**src/rtl/seq_mul_shift_add.sv**
```systemverilog
// seq_mul_shift_add: N-iteration shift-and-add unsigned multiplier with start/busy/done handshake
module seq_mul_shift_add #(
  parameter int N = 8
) (
  input  logic             clk,
  input  logic             rst,
  input  logic             start,
  input  logic [N-1:0]     a,
  input  logic [N-1:0]     b,
  output logic             busy,
  output logic             done,
  output logic [2*N-1:0]   p
);
  localparam int CW = $clog2(N) + 1;
  typedef enum logic [1:0] {IDLE, RUN, DONE} state_t;
  state_t state, state_n;
  logic [2*N-1:0] acc, mcand, sum;
  logic [N-1:0] mplier;
  logic [CW-1:0] count;
  logic accept, last;
  always_comb begin
    accept  = start && state != RUN;
    last    = state == RUN && count == CW'(N - 1);
    sum     = acc + (mplier[0] ? mcand : '0);
    state_n = accept ? RUN : last ? DONE : state == DONE ? IDLE : state;
    busy    = state == RUN;
    done    = state == DONE;
  end
  always_ff @(posedge clk)
    if (rst) state <= IDLE;
    else state <= state_n;
  always_ff @(posedge clk) begin
    if (rst) begin
      acc    <= '0;
      mcand  <= '0;
      mplier <= '0;
      count  <= '0;
      p      <= '0;
    end else if (accept) begin
      acc    <= '0;
      mcand  <= {{N{1'b0}}, a};
      mplier <= b;
      count  <= '0;
    end else if (state == RUN) begin
      acc    <= sum;
      mcand  <= mcand << 1;
      mplier <= mplier >> 1;
      count  <= count + 1'b1;
      if (last) p <= sum;
    end
  end
endmodule

```
**config.mk**
```make
export PLATFORM = asap7
export DESIGN_NAME = seq_mul_shift_add
export DESIGN_NICKNAME = d
export VERILOG_FILES = /design/src/rtl/seq_mul_shift_add.sv
export SDC_FILE = /design/constraint.sdc
export NUM_CORES = 1
export LEC_CHECK = 0
export BUFFER_PORTS_ARGS = -buffer_cell BUFx2_ASAP7_75t_R
export CAP_MARGIN = 20
export CORE_AREA = 1.2 1.2 13.2 13.4
export CORNER = WC
export DETAILED_ROUTE_END_ITERATION = 8
export DIE_AREA = 0 0 14.4 14.6
export PLACE_DENSITY = 0.75
export SYNTH_ARGS = -nofsm -noshare
export SYNTH_HDL_FRONTEND = slang
export SYNTH_SLANG_ARGS = --single-unit
```
**constraint.sdc**
```tcl
# times in ps, capacitances in fF
create_clock -name clk -period 895 [get_ports clk]
set_clock_uncertainty 20 [all_clocks]
set_input_delay 44.75 -clock clk [delete_from_list [all_inputs] [get_ports clk]]
set_output_delay 44.75 -clock clk [all_outputs]
set_load 5 [all_outputs]
```
---- After elaboration in Yosys (flattened, before gate mapping) ----
Index checks and enable logic that the tools add are counted.
storage, ports and cells
  bits in registers ....................... 62
  output and inout port bits .............. 18
  input port bits ......................... 19
  logic and storage cells ................. 30
operators by class
  muxes and demuxes ....................... 8
  reduce and logical (&&, ||, !) cells .... 7
  $add $sub $neg .......................... 2
  eq/ne operators ......................... 4
  bitwise gates (word level) .............. 1
operator list
  cell                                                   count
  two-way mux 8 bit                                      4
  adder 16 bit                                           1
  two-way mux 16 bit                                     1
  adder 4 x 1 -> 4 bit, second input constant            1
  == test 4 x 3 -> 1 bit, second input constant          1
  two-way mux 2 bit                                      2
  nonzero test 2 bit                                     2
  AND reduction 3 bit                                    1
  nonzero test 3 bit                                     1
  == test 2 x 1 -> 1 bit, second input constant          1
  == test 2 bit, second input constant                   1
  logical AND 1 bit                                      2
  inequality test 2 x 1 -> 1 bit, second input constant  1
  OR reduction 2 bit                                     1
  two-way mux 1 bit                                      1
  NOT 1 bit                                              1

---- Logic depth before layout (Yosys ltp) ----
Gate-level depths: netlist of the first run.
  depth in word-level cells ............... 4
  mapped depth ............................ 14

---- Worst setup path before layout of the first run ----
Ideal clock, no wire load.
  path type ............................... register -> register
  from .................................... register mplier[0]
  to ...................................... register acc[12]
  required time ........................... 846.6 ps
  buffers on the path ..................... 4
  period minus slack after synthesis ...... 781.6 ps
  data arrival time ....................... 733.2 ps
  stages on the path, launching flop included .. 15
  setup slack ............................. 113.4 ps
  cells stage by stage .................... DFFHQNx1 > BUFx3 > BUFx2 > BUFx3 > BUFx3 > OR3x1 > FAx1 > INVx1 > OR4x1 > AND5x1 > AO21x1 > AO21x1 > OA22x2 > XNOR2x2 > OA21x2
on the way
  word-level cells in the longest chain between the ends .. 2
ends and longest elaborated chain
  element                   RTL line  source
  start: declaration        18        logic [N-1:0] mplier;
  start signal: assignment  47        mplier <= mplier >> 1;
  two-way mux 16 bit        24        sum = acc + (mplier[0] ? mcand : '0);
  adder 16 bit              24
  end signal: assignment    45        acc <= sum;
  end: declaration          17        logic [2*N-1:0] acc, mcand, sum;
Every way passes these cells.
A chain may end at the register's enable or synchronous reset.

---- Worst setup path after layout of the first run ----
  from .................................... register mcand[0]
  to ...................................... register acc[12]
on the way
  word-level cells in the longest chain between the ends .. 2
ends and longest elaborated chain
  element                   RTL line  source
  start: declaration        17
  start signal: assignment  41        mcand <= {{N{1'b0}}, a};
  start signal: assignment  46        mcand <= mcand << 1;
  two-way mux 16 bit        24
  adder 16 bit              24
Every way passes these cells.

==> flow_metrics.tcl, run 1 <==
set metrics [dict create \
    outcome "complete, no violations" \
    ant_nets 0 \
    hold_path_depth 4 \
    p_leak_uw 0.848 \
    htreeDepth 3 \
    yosysMostFrequentCell "DFFHQNx1" \
    drt_iter0_markers 183 \
    clk_latency_ps 93 \
    path_class "reg -> reg" \
    crit_path_end_kind "register" \
    cts_root_buf "BUFx4" \
    io_pins 37 \
    grt-ovfl-total 0 \
    timing.setup.tns_ps 0 \
    synthCells 505 \
    path_max_fanout 6 \
    io_buffer_count 36 \
    syn_to_final_growth_pct 6.28 \
    period_share 0.726 \
    yosysWarnings 1 \
    drive_gt1_frac 0.409 \
    vias 4264 \
    route.detailed.drc 0 \
    r2r_start "mcand[0]$_SDFFE_PP0P_" \
    via_per_inst 7.15 \
    grt_pass1_wl_um 1870 \
    hold_viol_final 0 \
    rsz0062_at_grt "no" \
    die_area_um2 210 \
    clk_path_buf_depth 2 \
    cts_buffers 9 \
    crit_arrival_ps 700 \
    num_antenna_cells 0 \
    ys_async_sr_fraction 0 \
    yosys-top-cells-count "62 x DFFHQNx1, 53 x BUFx2, 47 x INVx1, 39 x OA211x2, 35 x OR3x1" \
    core_um2 142 \
    cts_setup_buffers 0 \
    fin_nets 523 \
    dpl.hpwl_um 794 \
    reg2reg_slack_ps 246 \
    die_y_um 14.6 \
    rr_worst_depth 10 \
    grt_max_degree 55 \
    clkTransAtPathRegs_ps 34 \
    grt_pass1_vias 4021 \
    vdd_drop_max_mv 0.871 \
    maxCapViolCount 0 \
    r2r-end "acc[12]$_SDFFE_PP0P_" \
    power.density_nw_per_um2 2560 \
    placed_cell_area_um2 62.7 \
    finalSetupViolations 0 \
    ys_ff_latch 62 \
    wl_per_cell_um 1.93 \
    syn_area_um2 62.7 \
    rows 44 \
    synth_nets 525 \
    cts.repair.resized 0 \
    first_pass_iters 4 \
    maxSlewViolCount 0 \
    hold_path_class "in -> reg" \
    layoutNonFillerInstCount 596 \
    cp.required_ps 945 \
    clock_sinks 62 \
    cts_hold_buf 15 \
    syn_area_per_cell_um2 0.124 \
    yosysTopAreaCell "DFFHQNx1" \
    synth.area.top_cells "DFFHQNx1 29%, OA211x2 7.3%, BUFx2 6.2%" \
    ys_seq_area_frac 0.288 \
    startpoint_type "register" \
    dp_cells 564 \
    hold_end "mplier[7]$_SDFFE_PP0P_" \
    initial_core_util 0.442 \
    track_usage 0.0684 \
    routed_wl_um 1150 \
    fmax_mhz 1540 \
    final_cell_area_um2 66.6 \
    worst_pin_slew_ps 255 \
    ys.flop_type "DFFHQNx1" \
    worstHoldStart "b[7]" \
    synth_top_area_frac 0.288 \
    die_w_um 14.4 \
    period_minus_slack_ps 649 \
    relSlewSlack 0.204 \
    synth_cell_types 38 \
    gp_congestion 0.558 \
    cts_tree "done" \
]
==> worst max-delay path, stage by stage (launching register included) <==
cell and delay [ps]:
DFFHQNx1 112, OR3x1 69, FAx1 55, INVx1 46, OR4x1 62, AND5x1 42, AO21x1 44, AO21x1 50
OA22x2 48, XNOR2x2 46, OA21x2 30
==> power by group <==
group / internal (uW) / switching [uW]
registers: 68.1 / 5.35
clock network: 48.8 / 24.8
logic: 11.0 / 11.5
total: 128 / 41.6
==> registers in the layout, summed over array words and instances, names as in the netlist <==
signal  cells
mplier      8
mcand      16
count       4
state       2
p          16
acc        16
==> through the flow <==
stage          hold slack, ps  utilization  setup WS, ps  power [uW]
2_1_floorplan            58.7            -           113        97.9
3_3_place_gp             62.8        0.442           263        97.9
3_5_place_dp             64.8        0.442           251        98.2
4_1_cts                 0.519        0.469           245         171
5_1_grt                 0.877        0.470           226         175
6_report                 7.74        0.470           246         170
==> metal layers <==
layer  GRT usage  routed length [um]  up-vias  part of all wire
M1             -                   -     1704                 -
M2         0.156                 465     2291              0.40
M3         0.128                 540      241              0.47
M4        0.0220                 106       28             0.092
M5        0.0274                  36        0             0.031
M6             0                   0        0                 0
M7             0                   0        -                 0
==> layout by cell type (no fill, tap or decap), types with 9 or more instances in the layout <==
master    netlist  layout
DFFHQNx1       62      61
AOI21x1        11      11
AND2x2         13      13
OR3x1          35      35
INVx1          47      46
BUFx2          53      55
AND3x1         16      16
OR2x2          21      21
OA211x2        39      39
OR4x1          10      10
NOR2x1         19      19
AO21x1         26      26
XNOR2x2        23      23
NAND2x1        30      30
AOI211x1       15      15
OA21x2         13      13
BUFx4           0       9
==> final cells by class <==
class / instances / area (um^2)
multi-input combinational: 327 / 37.0
inverter: 48 / 2.14
clock inverter: 1 / 0.0729
timing repair buffer: 55 / 4.02
clock buffer: 15 / 2.71
fill: 717 / 75.1
tap: 88 / 2.57
sequential: 62 / 18.1
==> cells by family (layout without fill, tap and decap cells) <==
group / count (synthesis) / after routing / share of synthesized area
AO/OA/AOI/OAI: 133 / 133 / 0.268
AND/OR/NAND/NOR: 154 / 154 / 0.222
buffers and inverters: 116 / 119 / 0.121
flip-flops: 62 / 62 / 0.288
adder cells (fa/ha/maj): 8 / 8 / 0.0179
XOR/XNOR: 32 / 32 / 0.0833
==> worst max path at each step <==
stage                           startpoint              endpoint  slack, ps
global route         mcand[0]$_SDFFE_PP0P_  acc[12]$_SDFFE_PP0P_        226
CTS                  mcand[0]$_SDFFE_PP0P_  acc[12]$_SDFFE_PP0P_        245
floorplan           mplier[0]$_SDFFE_PP0P_  acc[12]$_SDFFE_PP0P_        113
global placement     mcand[0]$_SDFFE_PP0P_  acc[12]$_SDFFE_PP0P_        263
finish               mcand[0]$_SDFFE_PP0P_  acc[12]$_SDFFE_PP0P_        246
detailed placement   mcand[0]$_SDFFE_PP0P_  acc[12]$_SDFFE_PP0P_        251
No activity file was read; power rests on OpenSTA's default activity.
==> run 2, diff against run 1 <==
==> constraint.sdc (replaced) <==
# times in ps, capacitances in fF
create_clock -name clk -period 620 [get_ports clk]
set_clock_uncertainty 20 [all_clocks]
set_input_delay 31 -clock clk [delete_from_list [all_inputs] [get_ports clk]]
set_output_delay 31 -clock clk [all_outputs]
set_load 5 [all_outputs]
==> run 2 against run 1 <==
Critical path depth is the same. Global-route usage is 0.20 points higher. Die area unchanged. Total power grew 39%. Count of clock-buffer cells in the layout is 1 lower. Flip-flop and latch count unchanged. Routed wire length grew 2.3%. Register-to-register slack got worse by 230 ps. Highest routed layer unchanged.
==> flow_metrics.tcl, run 2 (synthesis gave the netlist of run 1 again) <==
set metrics [dict create \
    outcome "complete, no violations" \
    grt_pass1_wl_um 1930 \
    hold_path_depth 5 \
    p_leak_uw 0.878 \
    drt_iter0_markers 149 \
    final_common_cell "BUFx2" \
    htreeDepth 3 \
    routed_wl_um 1180 \
    power.total_uw 237 \
    clk_path_buf_depth 2 \
    power.density_nw_per_um2 3450 \
    route.detailed.drc 0 \
    period_minus_slack_ps 608 \
    final-seq-area_um2 18.1 \
    fin_nets 552 \
    grt_max_degree 54 \
    track_usage 0.0705 \
    grt_pass1_vias 4175 \
    intPower_uw 175 \
    io_pins 37 \
    rsz0062_at_grt "yes" \
    num_antenna_cells 0 \
    syn_to_final_growth_pct 9.26 \
    cts_root_buf "BUFx4" \
    path_max_fanout 4 \
    fmax_mhz 1650 \
    io_buffer_count 36 \
    most-common-layout-cells "81 x BUFx2, 61 x DFFHQNx1, 46 x INVx1" \
    period_share 0.980 \
    rows 44 \
    hold_end "mplier[5]$_SDFFE_PP0P_" \
    cts_tree "done" \
    cts_buffers 9 \
    whs_ps 4.13 \
    worstHoldStart "b[5]" \
    clk_latency_ps 93 \
    startpoint_type "register" \
    vdd_drop_max_mv 1.15 \
    cp.required_ps 672 \
    relSlewSlack 0.315 \
    r2r_start "mplier[0]$_SDFFE_PP0P_" \
    finalSetupViolations 0 \
    dp_cells 578 \
    timing.setup.tns_ps 0 \
    fillerInstances 717 \
    switchingPower_uw 60.4 \
    gp_congestion 0.578 \
    p_seq_frac 0.446 \
    maxCapViolCount 0 \
    clock_sinks 62 \
    die_area_um2 210 \
    initial_core_util 0.442 \
    hold_viol_final 0 \
    via_per_inst 7.13 \
    layoutNonFillerInstCount 625 \
    rr_worst_depth 10 \
    first_pass_iters 3 \
    crit_arrival_ps 660 \
    crit_path_end_kind "register" \
    reg2reg_slack_ps 12 \
    drive_gt1_frac 0.443 \
    wl_per_cell_um 1.88 \
    die_y_um 14.6 \
    ant_nets 0 \
    combinationalPowerShare 0.152 \
    multi_input_area_um2 37.0 \
    grt-ovfl-total 0 \
    hold_path_class "in -> reg" \
    die_w_um 14.4 \
    vias 4459 \
    clkTransAtPathRegs_ps 34 \
    worst_pin_slew_ps 219 \
    path_class "reg -> reg" \
    core_um2 142 \
    sw_frac_of_total 0.256 \
    top_regs "acc x16, mcand x16, p x16" \
    r2r-end "acc[12]$_SDFFE_PP0P_" \
    maxSlewViolCount 0 \
    dpl.hpwl_um 818 \
    pwr-share-clk 0.402 \
]
run 2: cell count changes in the layout (fill, tap and decap cells not counted), sizes merged:
| cell | before | now |
|---|---|---|
| BUF | 70 | 98 |
| INV | 49 | 50 |
run 2: per-stage QoR:
step	util	instance area (um^2)	setup slack, ps
after global routing	0.483	68.5	-6.44
after floorplan	-	63.3	-87.2
after CTS	0.479	67.9	10.6
after detailed placement	0.450	63.8	15.4
after global placement	0.450	63.8	21.5
final	0.483	68.5	12.4
run 2: worst max path at each step:
| stage | start | to | slack [ps] |
|---|---|---|---|
| 3_5_place_dp | mplier[0]$_SDFFE_PP0P_ | acc[12]$_SDFFE_PP0P_ | 15 |
| 3_3_place_gp | mplier[0]$_SDFFE_PP0P_ | acc[12]$_SDFFE_PP0P_ | 22 |
| 6_report | mplier[0]$_SDFFE_PP0P_ | acc[12]$_SDFFE_PP0P_ | 12 |
| 4_1_cts | mplier[0]$_SDFFE_PP0P_ | acc[12]$_SDFFE_PP0P_ | 11 |
| 2_1_floorplan | mplier[0]$_SDFFE_PP0P_ | acc[12]$_SDFFE_PP0P_ | -87 |
| 5_1_grt | mplier[0]$_SDFFE_PP0P_ | acc[12]$_SDFFE_PP0P_ | -6 |
run 2: what timing repair did:
| action | CTS | global route |
|---|---|---|
| setup endpoints to repair | 0 | 4 |
| hold endpoints to repair | 21 | 5 |
| resized for setup | 0 | 1 |
| setup buffers | 0 | 3 |
| hold buffers | 23 | 5 |
run 2: final cells by class:
class	count	share of cell area
multi-input cells	327	0.541
flip-flops and latches	62	0.264
repair buffers	84	0.0905
well taps	88	0.0375
clock buffers	14	0.0338
inverters	48	0.0313
clock inverters	2	0.00213
run 2: power groups by stage:
stage / registers, uW / clock network, uW / logic [uW]
2_1_floorplan: 104 / 0 / 38.3
3_3_place_gp: 109 / 0 / 33.1
3_5_place_dp: 109 / 0 / 33.5
4_1_cts: 105 / 96.1 / 35.5
5_1_grt: 106 / 99.6 / 37.9
6_report: 105 / 95.1 / 35.9
run 2: layer usage:
layer | vias to the layer above | wire (um) | global-route usage | share of wire
M1 | 1765 | - | - | -
M2 | 2451 | 473 | 0.160 | 0.40
M3 | 214 | 566 | 0.136 | 0.48
M4 | 29 | 99 | 0.0225 | 0.084
M5 | 0 | 34 | 0.0252 | 0.029
M6 | 0 | 0 | 0 | 0
M7 | - | 0 | 0 | 0
run 2: critical path, cell delays in order, from the launching register on:
cell and delay (ps):
DFFHQNx2 105, OR3x1 62, FAx1 51, INVx1 45
OR4x1 59, AND5x1 37, AO21x1 41, AO21x2 47
OA22x2 42, XNOR2x2 45, OA21x2 30
==> run 3, diff against run 2 <==
--- a/config.mk
+++ b/config.mk
@@ -11,6 +11,7 @@
 export CORNER = WC
 export DETAILED_ROUTE_END_ITERATION = 8
 export DIE_AREA = 0 0 14.4 14.6
+export HOLD_SLACK_MARGIN = 10.0
 export PLACE_DENSITY = 0.75
 export SYNTH_ARGS = -nofsm -noshare
 export SYNTH_HDL_FRONTEND = slang
==> constraint.sdc (replaced) <==
# times in ps, capacitances in fF
create_clock -name clk -period 620 [get_ports clk]
set_clock_uncertainty 20 [all_clocks]
set_input_delay 31 -clock clk [delete_from_list [all_inputs] [get_ports clk]]
set_output_delay 31 -clock clk [all_outputs]
set_load 10 [all_outputs]
==> run 3 against run 2 <==
Highest routed layer unchanged. Critical path depth is 1 lower. Non-clock buffer count increased by 15. Total power shrank 4.9%. First-iteration DRC count down 19%. Critical endpoint is now acc[15]$_SDFFE_PP0P_. Cell count grew 2.4%. Via count is 0.72% higher. Count of clock-buffer cells in the layout grew 1. Worst hold slack better by 19 ps. Sequential power hardly changed. Flip-flop and latch count stayed put. Setup slack improved by 1.0 ps. Combinational power increased by 5%.
==> flow_metrics.tcl, run 3 (synthesis gave the netlist of run 1 again) <==
set metrics [dict create \
    m2_length_um 463 \
    cts_tree "done" \
    drt_iter0_markers 120 \
    die_y_um 14.6 \
    path_class "reg -> reg" \
    maxCapViolCount 0 \
    vdd_drop_max_mv 0.951 \
    combinationalPowerShare 0.167 \
    grt_pass1_wl_um 1940 \
    num_antenna_cells 0 \
    io_buffer_count 36 \
    switchingPower_uw 58.6 \
    hold_path_depth 4 \
    die_area_um2 210 \
    vias 4491 \
    cts_root_buf "BUFx4" \
    route.detailed.drc 0 \
    hold_path_class "in -> reg" \
    max_stage_delay_ps 104 \
    wl_m3_um 575 \
    ant_nets 0 \
    first_pass_iters 4 \
    drive_gt1_frac 0.458 \
    period_minus_slack_ps 607 \
    p_seq_frac 0.469 \
    sw_frac_of_total 0.260 \
    r2r_start "mplier[0]$_SDFFE_PP0P_" \
    grt-ovfl-total 0 \
    dpl.hpwl_um 828 \
    die_w_um 14.4 \
    placed_cell_area_um2 64.0 \
    most-common-layout-cells "98 x BUFx2, 61 x DFFHQNx1, 46 x INVx1" \
    track_usage 0.0706 \
    fin_nets 567 \
    power.density_nw_per_um2 3250 \
    crit_path_cell_trace "BUFx5 > OR3x1 > AO22x1 > OA211x2 > OA211x2 > AO21x1 > XOR2x2 > OA21x2 > AOI211x1" \
    top_regs "acc x16, mcand x16, p x16" \
    worstHoldStart "start" \
    crit_family "compound AO/OA/AOI/OAI gates" \
    fillerInstances 692 \
    p_leak_uw 0.885 \
    htreeDepth 3 \
    routed_wl_um 1190 \
    cp.required_ps 666 \
    clk_path_buf_depth 2 \
    hold_viol_final 0 \
    crit_arrival_ps 652 \
    rows 44 \
    path_max_fanout 53 \
    final_common_cell "BUFx2" \
    worst_pin_slew_ps 210 \
    gp_congestion 0.590 \
    via_per_inst 7.02 \
    reg2reg_slack_ps 13 \
    core_um2 142 \
    clkTransAtPathRegs_ps 34 \
    io_pins 37 \
    slowest_stage "DFFHQNx2" \
    relSlewSlack 0.342 \
    pwr-share-clk 0.364 \
    outcome "complete, no violations" \
    period_share 0.978 \
    grt_pass1_vias 4150 \
    clk_latency_ps 93 \
    syn_to_final_growth_pct 10.4 \
    final_util 0.488 \
    clock_sinks 62 \
    cp_common_cell "OA211x2" \
    r2r-end "acc[15]$_SDFFE_PP0P_" \
    path_buf_inv 1 \
    intPower_uw 166 \
    fmax_mhz 1650 \
    finalSetupViolations 0 \
    wl_m4_um 110 \
    grt_max_degree 54 \
    final_cell_area_um2 69.2 \
    crit_path_end_kind "register" \
    hold_end "acc[15]$_SDFFE_PP0P_" \
    rr_worst_depth 9 \
    cts_buffers 9 \
    highest_layer "M5" \
    wl_per_cell_um 1.85 \
    initial_core_util 0.442 \
    maxSlewViolCount 0 \
    startpoint_type "register" \
]
run 3: routing by layer:
layer / vias up / global-route usage
M1: 1792 / -
M2: 2447 / 0.158
M3: 215 / 0.138
M4: 37 / 0.0251
M5: 0 / 0.0221
M6: 0 / 0
M7: - / 0
run 3: area by class of cell:
cell class,instances,area [um^2],share of cell area
clock inverter,1,0.0729,0.00105
clock buffer,15,2.03,0.0293
inverter,48,2.14,0.0310
tap,88,2.57,0.0371
multi-input combinational,327,37.0,0.535
timing repair buffer,99,7.29,0.105
sequential,62,18.1,0.261
run 3: worst max path at each step:
stage	startpoint	end	slack [ps]	cells past startpoint
after detailed placement	mplier[0]$_SDFFE_PP0P_	acc[12]$_SDFFE_PP0P_	12	10
after floorplan	mplier[0]$_SDFFE_PP0P_	acc[12]$_SDFFE_PP0P_	-87	14
after CTS	mplier[0]$_SDFFE_PP0P_	acc[12]$_SDFFE_PP0P_	9	10
after global placement	mplier[0]$_SDFFE_PP0P_	acc[12]$_SDFFE_PP0P_	21	10
after global routing	mplier[0]$_SDFFE_PP0P_	acc[12]$_SDFFE_PP0P_	-3	10
final	mplier[0]$_SDFFE_PP0P_	acc[15]$_SDFFE_PP0P_	13	9
run 3: what timing repair did:
| action | CTS | global route |
|---|---|---|
| hold endpoints to repair | 23 | 0 |
| hold buffers | 38 | 0 |
| endpoints found under the setup margin | 0 | 2 |
| resized for setup | 0 | 1 |
| setup buffers | 0 | 4 |
run 3: power by group through the flow:
stage               Clock (uW)  Combinational (uW)  Sequential (uW)
finish                    81.9                37.6              106
global route              86.2                39.4              106
CTS                       82.8                37.4              106
detailed placement           0                34.2              109
global placement             0                33.9              109
floorplan                    0                38.6              104
run 3: per-stage QoR:
step / setup TNS, ps / cells / power (uW) / hold slack [ps] / worst slack [ps]
after floorplan: -700 / 505 / 143 / 44.9 / -87.2
after global placement: 0 / 582 / 143 / 63.0 / 21.4
after detailed placement: 0 / 582 / 143 / 64.8 / 12.3
after CTS: 0 / 636 / 226 / 18.7 / 8.78
after global routing: -5.64 / 640 / 232 / 18.9 / -3.26
final: 0 / 640 / 225 / 22.7 / 13.4
run 3: tightest hold or removal path, stage by stage:
cell and delay, ps:
BUFx2 19, BUFx2 45, BUFx2 41, AOI211x1 21
